--- src/rtl/gf2_mul_seq.sv ---
// Digit-serial carry-less multiplier over GF(2)[x] with optional reduction
// modulo x^WIDTH + POLY_LO; one operation in flight, valid/ready on both sides.
module gf2_mul_seq #(
  parameter int unsigned      WIDTH   = 16,
  parameter int unsigned      DIGIT   = 4,
  parameter logic [WIDTH-1:0] POLY_LO = WIDTH'(16'h002B)
) (
  input  logic                 clk,
  input  logic                 rst,
  input  logic                 in_valid,
  output logic                 in_ready,
  input  logic [WIDTH-1:0]     a,
  input  logic [WIDTH-1:0]     b,
  input  logic                 reduce,
  output logic                 out_valid,
  input  logic                 out_ready,
  output logic [2*WIDTH-2:0]   y,
  output logic                 busy
);

  localparam int unsigned ACC_W = 2 * WIDTH - 1;
  localparam int unsigned NM    = WIDTH / DIGIT;
  localparam int unsigned NR    = (WIDTH - 1 + DIGIT - 1) / DIGIT;
  localparam int unsigned CNT_W = $clog2(WIDTH + 1);
  localparam int unsigned IDX_W = $clog2(ACC_W);
  localparam logic [ACC_W-1:0] POLY_EXT = ACC_W'({1'b1, POLY_LO});

  if ((WIDTH < 2) || (DIGIT < 1) || (DIGIT > WIDTH) || ((WIDTH % DIGIT) != 0)) begin : g_bad_params
    $error("gf2_mul_seq: need WIDTH >= 2, 1 <= DIGIT <= WIDTH and WIDTH %% DIGIT == 0");
  end

  typedef enum logic [1:0] {IDLE, MUL, RED, DONE} state_t;

  state_t             state_q, state_n;
  logic [WIDTH-1:0]   a_q, b_q;
  logic               red_q;
  logic [ACC_W-1:0]   acc_q, acc_n;
  logic [CNT_W-1:0]   k_q, k_n;
  logic               capture;

  logic [DIGIT-1:0]   digit;
  logic [ACC_W-1:0]   pp;
  logic [ACC_W-1:0]   acc_mul;
  logic [ACC_W-1:0]   acc_red;
  int                 red_pos;

  // One MUL step: shift accumulator by a digit and add the digit's partial products.
  always_comb begin
    digit = DIGIT'((b_q << (int'(k_q) * int'(DIGIT))) >> (WIDTH - DIGIT));
    pp    = '0;
    for (int j = 0; j < int'(DIGIT); j++) begin
      if (digit[j]) pp = pp ^ (ACC_W'(a_q) << j);
    end
    acc_mul = (acc_q << DIGIT) ^ pp;
  end

  // One RED step: clear DIGIT top positions of the window, highest first, chained.
  always_comb begin
    acc_red = acc_q;
    red_pos = 0;
    for (int i = 0; i < int'(DIGIT); i++) begin
      red_pos = int'(ACC_W - 1) - int'(k_q) * int'(DIGIT) - i;
      if ((red_pos >= int'(WIDTH)) && acc_red[IDX_W'(red_pos)]) begin
        acc_red = acc_red ^ (POLY_EXT << (red_pos - int'(WIDTH)));
      end
    end
  end

  // Next state and datapath updates.
  always_comb begin
    state_n = state_q;
    acc_n   = acc_q;
    k_n     = k_q;
    capture = 1'b0;
    unique case (state_q)
      IDLE: begin
        if (in_valid) begin
          capture = 1'b1;
          acc_n   = '0;
          k_n     = '0;
          state_n = MUL;
        end
      end
      MUL: begin
        acc_n = acc_mul;
        if (k_q == CNT_W'(NM - 1)) begin
          k_n     = '0;
          state_n = red_q ? RED : DONE;
        end else begin
          k_n = CNT_W'(k_q + 1'b1);
        end
      end
      RED: begin
        acc_n = acc_red;
        if (k_q == CNT_W'(NR - 1)) begin
          k_n     = '0;
          state_n = DONE;
        end else begin
          k_n = CNT_W'(k_q + 1'b1);
        end
      end
      DONE: begin
        if (out_ready) state_n = IDLE;
      end
      default: state_n = IDLE;
    endcase
  end

  always_ff @(posedge clk or posedge rst) begin
    if (rst) begin
      state_q   <= IDLE;
      a_q       <= '0;
      b_q       <= '0;
      red_q     <= 1'b0;
      acc_q     <= '0;
      k_q       <= '0;
      in_ready  <= 1'b1;
      out_valid <= 1'b0;
      busy      <= 1'b0;
    end else begin
      state_q   <= state_n;
      acc_q     <= acc_n;
      k_q       <= k_n;
      if (capture) begin
        a_q   <= a;
        b_q   <= b;
        red_q <= reduce;
      end
      in_ready  <= (state_n == IDLE);
      out_valid <= (state_n == DONE);
      busy      <= (state_n != IDLE);
    end
  end

  assign y = acc_q;

endmodule

--- config.mk ---
export PLATFORM = asap7
export DESIGN_NAME = gf2_mul_seq
export DESIGN_NICKNAME = d
export VERILOG_FILES = /design/src/rtl/gf2_mul_seq.sv
export SDC_FILE = /design/constraint.sdc
export NUM_CORES = 1
export LEC_CHECK = 0
export ABC_AREA = 0
export BUFFER_PORTS_ARGS = -buffer_cell BUFx2_ASAP7_75t_R
export CORE_MARGIN = 1.2
export CORE_UTILIZATION = 49
export CORNER = TC
export DETAILED_ROUTE_END_ITERATION = 10
export PLACE_DENSITY = 0.7
export RECOVER_POWER = 100
export SLEW_MARGIN = 20
export SYNTH_ARGS = -nofsm -noshare
export SYNTH_HDL_FRONTEND = slang
export SYNTH_SLANG_ARGS = --single-unit
--- constraint.sdc ---
# times in ps, capacitances in fF
create_clock -name clk -period 400 [get_ports clk]
set_clock_uncertainty 5 [all_clocks]
set_input_delay 20 -clock clk [delete_from_list [all_inputs] [get_ports clk]]
set_output_delay 20 -clock clk [all_outputs]
set_load 0.5 [all_outputs]
==> results of run 1 <==
-- cell families (layout without fill, tap and decap cells) --
group / after synthesis / count (layout) / synth area share [%]
DFF: 74 / 74 / 29.5
buffers and inverters: 125 / 276 / 8.52
AOI/OAI and AO/OA: 230 / 231 / 28.9
xor gates and xnor gates: 75 / 75 / 12.8
other: 1 / 74 / 0.0460
and+or+nand+nor: 208 / 208 / 20.2
-- layout make-up --
cell class / instances / area (um^2)
fill: 976 / 78.3
multi-input combinational: 514 / 59.1
sequential: 74 / 28.1
timing repair buffer: 191 / 14.5
tie: 74 / 3.24
inverter: 69 / 3.03
tap: 102 / 2.97
clock buffer: 13 / 1.68
clock inverter: 3 / 0.219
-- routing by layer --
layer,up-vias,share of wire (%)
M1,2839,-
M2,4315,36
M3,638,50
M4,86,11
M5,2,3.5
M6,0,0.041
M7,-,0
-- metrics by stage --
stage	util (%)	area [um^2]	std cells	worst slack, ps	hold WS [ps]
after floorplan	-	98.3	786	44.1	25.7
after global placement	54.4	104	928	14.0	41.3
after detailed placement	54.4	104	928	7.02	41.1
after CTS	58.2	111	1018	4.57	0.0285
after global routing	59.0	113	1040	0.349	0.0517
final	59.0	113	1040	6.20	3.02
-- timing repair --
item                                   CTS  global route
endpoints found under the hold margin   58            19
gates resized for setup                  0             0
hold buffers                            74            19
setup buffers                            0             2
setup endpoints to repair                0             2
-- final timing paths --
check                           depth (start not counted)             endpoint          startpoint  slack [ps]
min in group asynchronous                               5   k_q[1]$_DFFE_PP0P_                 rst          48
worst min register to register                          1    y[21]$_DFFE_PP0P_   y[17]$_DFFE_PP0P_          49
worst max-delay path                                    9     y[2]$_DFFE_PP0P_  k_q[1]$_DFFE_PP0P_           6
worst min-delay path                                    4  a_q[14]$_DFFE_PP0P_               a[14]           3
worst max register to register                          9     y[2]$_DFFE_PP0P_  k_q[1]$_DFFE_PP0P_           6
max in group asynchronous                               6    y[12]$_DFFE_PP0P_                 rst         201
-- worst register-to-register path, delay by kind of cell, from the launching register on --
kind                      cells  stage delay, ps
and+or+nand+nor               2              44
xor gates and xnor gates      1              39
DFF                           1              71
buffers and inverters         2              72
AOI/OAI and AO/OA             4             145
-- cells in the final DEF (no fill, tap or decap), drive strengths merged, types with 2 or more instances in the layout --
| cell type | count |
|---|---|
| BUF | 204 |
| AO222 | 9 |
| OR2 | 7 |
| AOI211 | 5 |
| NAND3 | 6 |
| NAND2 | 75 |
| TIEHI | 74 |
| OA21 | 70 |
| AND2 | 44 |
| OA22 | 2 |
| AOI22 | 2 |
| AO221 | 8 |
| AO32 | 7 |
| AO21 | 27 |
| AND5 | 3 |
| OAI22 | 12 |
| OR5 | 2 |
| XNOR2 | 65 |
| NOR2 | 17 |
| INV | 72 |
| XOR2 | 10 |
| AND3 | 17 |
| OA222 | 3 |
| OA211 | 48 |
| AOI21 | 11 |
| OA31 | 2 |
| OAI21 | 17 |
| OR3 | 14 |
| AO211 | 4 |
| DFFASRHQN | 74 |
| AND4 | 9 |
| OR4 | 13 |
-- sequential cells by signal (all words and copies together), names as in the netlist --
signal / flops
k_q: 5
out_valid: 1
red_q: 1
y: 31
b_q: 16
in_ready: 1
state_q: 2
busy: 1
a_q: 16
==> impl_metrics.tcl, run 1 <==
set metrics [dict create \
    outcome "completed" \
    postSynth.asyncResetShare_pct 100 \
    cts_tree "done" \
    dpl.hpwl_um 1780 \
    min_period_ps 394 \
    track_usage_pct 10.8 \
    wire_per_inst_um 2.36 \
    wl_m4_um 258 \
    maxCapViolations 0 \
    diodes 0 \
    tightest_slew_ps 219 \
    first_pass_iters 4 \
    critPathLaunchType "register" \
    initial_core_util_pct 49.8 \
    htree_levels 3 \
    min_path_type "primary input to register" \
    synth_area_um2 95.1 \
    cts_buffers 9 \
    cts_root_buf "BUFx4" \
    fp.dieW_um 16.3 \
    max_freq_mhz 2540 \
    ys.flop_type "DFFASRHQNx1" \
    grt_max_degree 64 \
    clockBufferDepth 2 \
    area_delta_synth_final_pct 18.6 \
    syn_inst 713 \
    fin_setup_tns_ps 0 \
    setup_viol 0 \
    drc 0 \
    endpoint_kind "register" \
    timing.critical_path.mode_cell "BUFx3" \
    drive_gt1_share_pct 49.4 \
    synthMostInstantiatedCell "NAND2x1" \
    row_count 51 \
    cts.reportedPaths.clkPinSlew_ps 24 \
    crit_chain "BUFx3, OA211x2, AOI211x1, OR4x1, BUFx3, XNOR2x2, AO21x1, NAND2x1, AO221x1" \
    drt_iter0_drc 244 \
    synth_top_area_share_pct 29.5 \
    numClockSinks 74 \
    grt_pass1_wl_um 3690 \
    cp_slowest_cell "DFFASRHQNx1" \
    ys_ff_latch 74 \
    vias 7880 \
    m3_length_um 1220 \
    rsz0062_at_grt "no" \
    avgSynthCellArea_um2 0.133 \
    crit_required_ps 443 \
    yosysUniqueCellTypes 43 \
    max_slew_margin_pct 31.5 \
    io-pin-count 71 \
    use_m4_pct 2.73 \
    fp.dieH_um 16.3 \
    yosys_warnings 1 \
    cp_top_family "compound AO/OA/AOI/OAI gates" \
    gp_congestion 0.645 \
    viasPerCell 7.58 \
    critPathBufInv 2 \
    ant_nets 0 \
    core_um2 191 \
    worstSetupPathType "register to register" \
    clk_latency_ps 67 \
    first_global_vias 6941 \
    wl_um 2460 \
    nets 970 \
    critPathArrivalTime_ps 437 \
    fp.dieArea_um2 267 \
    grt_use_m3_pct 21.8 \
    synth-seq-area-share_pct 29.5 \
    slew_viol_final 0 \
    synth_common_cells "NAND2x1, DFFASRHQNx1, OA21x2" \
    synth_top_area_cell "DFFASRHQNx1" \
    hold_viol 0 \
    post-route-period-util_pct 98.5 \
    m2_usage_pct 25.1 \
    wl_m2_um 890 \
    busiest_layer "M2" \
    grt_overflow 0 \
    ys_top_cells_by_area "DFFASRHQNx1, XNOR2x2, OA21x2" \
    numPortBuffers 70 \
    worstPathMaxFanout 24 \
    critical_path.max_stage_delay_ps 71 \
]
Power of run 1 is left out: the tool's default activity adds up to more than one toggle a clock period on the data nets, which glitch-free logic cannot reach.
==> run 2: changes to the inputs <==
CORE_UTILIZATION = 60   (was 49)
PLACE_DENSITY = 0.82   (was 0.7)
clock period = 410 ps   (was 400 ps; I/O delays follow)
==> run 2 against run 1 <==
Compared with the run above: the flow now finishes with violations (max-slew violations); hold slack gained 1.2 ps; via count shrank 3.3%; sequential cell count is the same; wire length shrank 7.9%; non-clock buffer count shrank 30; cell area shrank 2.5%; first-iteration DRC count grew 7.0%; register-to-register slack gained 5 ps; fmax shrank 1.3%; global-route usage grew 1.4 points; critical path depth shrank 1; count of clock-buffer cells in the layout is the same; critical path type unchanged; highest routed layer is now M5.
==> impl_metrics.tcl, run 2 (synthesis results as in run 1) <==
set metrics [dict create \
    outcome "complete, but fails checks" \
    failed_checks "max-slew violations" \
    crit_chain "AND3x1, BUFx6f, AND2x2, OA21x2, XOR2x2, OA211x2, OR3x1, OA31x2" \
    drt_iter0_drc 261 \
    io-pin-count 71 \
    critPathArrivalTime_ps 453 \
    wire_per_inst_um 2.26 \
    wl_m4_um 259 \
    cts_tree "done" \
    clk_latency_ps 65 \
    post-route-period-util_pct 97.3 \
    wl_m2_um 756 \
    cts.reportedPaths.clkPinSlew_ps 24 \
    numClockSinks 74 \
    final_cell_mix "BUFx2, NAND2x1, DFFASRHQNx1, TIEHIx1, OA21x2" \
    min_path_type "primary input to register" \
    timing.rr.start "k_q[4]$_DFFE_PP0P_" \
    fp.dieW_um 15.0 \
    largest_reg_flops 31 \
    critPathBufInv 1 \
    post_cts_resized 0 \
    min_period_ps 399 \
    hold_viol 0 \
    holdPathStages 4 \
    worstSetupPathType "register to register" \
    wl_um 2260 \
    critPathLaunchType "register" \
    vias 7623 \
    ant_nets 0 \
    htree_levels 3 \
    max_freq_mhz 2510 \
    reg2reg_to "y[5]$_DFFE_PP0P_" \
    endpoint_kind "register" \
    first_pass_iters 7 \
    fin_hold_ws_ps 4.22 \
    rsz0062_at_grt "no" \
    slew_viol_final 46 \
    clockBufferDepth 2 \
    row_count 46 \
    fp.dieArea_um2 225 \
    grt_pass1_wl_um 3550 \
    drive_gt1_share_pct 47.7 \
    worstPathMaxFanout 38 \
    grt_max_degree 51 \
    holdPathEnd "b_q[8]$_DFFE_PP0P_" \
    cts_buffers 9 \
    track_usage_pct 12.2 \
    cts_root_buf "BUFx4" \
    dpl.hpwl_um 1700 \
    crit_required_ps 464 \
    core_um2 156 \
    max_slew_margin_pct -29.7 \
    maxCapViolations 0 \
    diodes 0 \
    viasPerCell 7.63 \
    fin_setup_tns_ps 0 \
    layout_commonest_cell "BUFx2" \
    tightest_slew_ps 415 \
    initial_core_util_pct 61.1 \
    numPortBuffers 70 \
    gp_congestion 0.627 \
    grt_overflow 0 \
    m3_length_um 1170 \
    cp_slowest_cell "DFFASRHQNx1" \
    drc 0 \
    cp_top_family "simple AND/OR/NAND/NOR gates" \
    critical_path.max_stage_delay_ps 74 \
    fp.dieH_um 15.0 \
    nets 939 \
    rr_worst_depth 8 \
    area_delta_synth_final_pct 15.6 \
    hold_start "b[8]" \
    setup_viol 0 \
    rrSetupSlack_ps 11 \
    first_global_vias 6898 \
]
==> run 2: how the worst max path moves through the flow <==
stage	from	endpoint	slack (ps)	depth (start not counted)
2_1_floorplan	k_q[1]$_DFFE_PP0P_	y[11]$_DFFE_PP0P_	54	9
3_3_place_gp	k_q[4]$_DFFE_PP0P_	y[5]$_DFFE_PP0P_	26	8
3_5_place_dp	k_q[4]$_DFFE_PP0P_	y[5]$_DFFE_PP0P_	22	8
4_1_cts	k_q[4]$_DFFE_PP0P_	y[5]$_DFFE_PP0P_	19	8
5_1_grt	k_q[2]$_DFFE_PP0P_	y[14]$_DFFE_PP0P_	6	8
6_report	k_q[4]$_DFFE_PP0P_	y[5]$_DFFE_PP0P_	11	8
==> run 2: worst min-delay path, cell delays in order <==
cell	delay (ps)
BUFx2	15
BUFx2	17
BUFx2	17
OA21x2	22
==> run 2: what timing repair did <==
action	CTS	global route
setup buffers	0	0
hold buffers	70	0
endpoints found under the hold margin	55	0
==> run 2: routing by layer <==
metal  share of wire, %  vias up  track usage (%)
M1                    -     2783                -
M2                   33     4125             27.2
M3                   52      644             26.3
M4                   11       71             2.37
M5                  3.1        0             3.38
M6                    0        0                0
M7                    0        -                0
==> run 2: cell type report <==
class | instances | area, um^2
clock buffers | 13 | 1.57
clock inverters | 3 | 0.233
fillers | 758 | 45.7
inverters | 69 | 3.03
multi-input cells | 513 | 58.9
flip-flops and latches | 74 | 28.1
well taps | 92 | 2.68
tie cells | 74 | 3.24
repair buffers | 161 | 12.2
==> run 2: metrics by stage <==
stage	util, %	worst slack [ps]	cells	cell area (um^2)
2_1_floorplan	-	54.1	786	98.3
3_3_place_gp	66.4	26.4	913	103
3_5_place_dp	66.4	22.2	913	103
4_1_cts	70.8	18.8	999	110
5_1_grt	70.6	6.13	999	110
6_report	70.6	11.2	999	110
Power of run 2 is left out for the same reason.
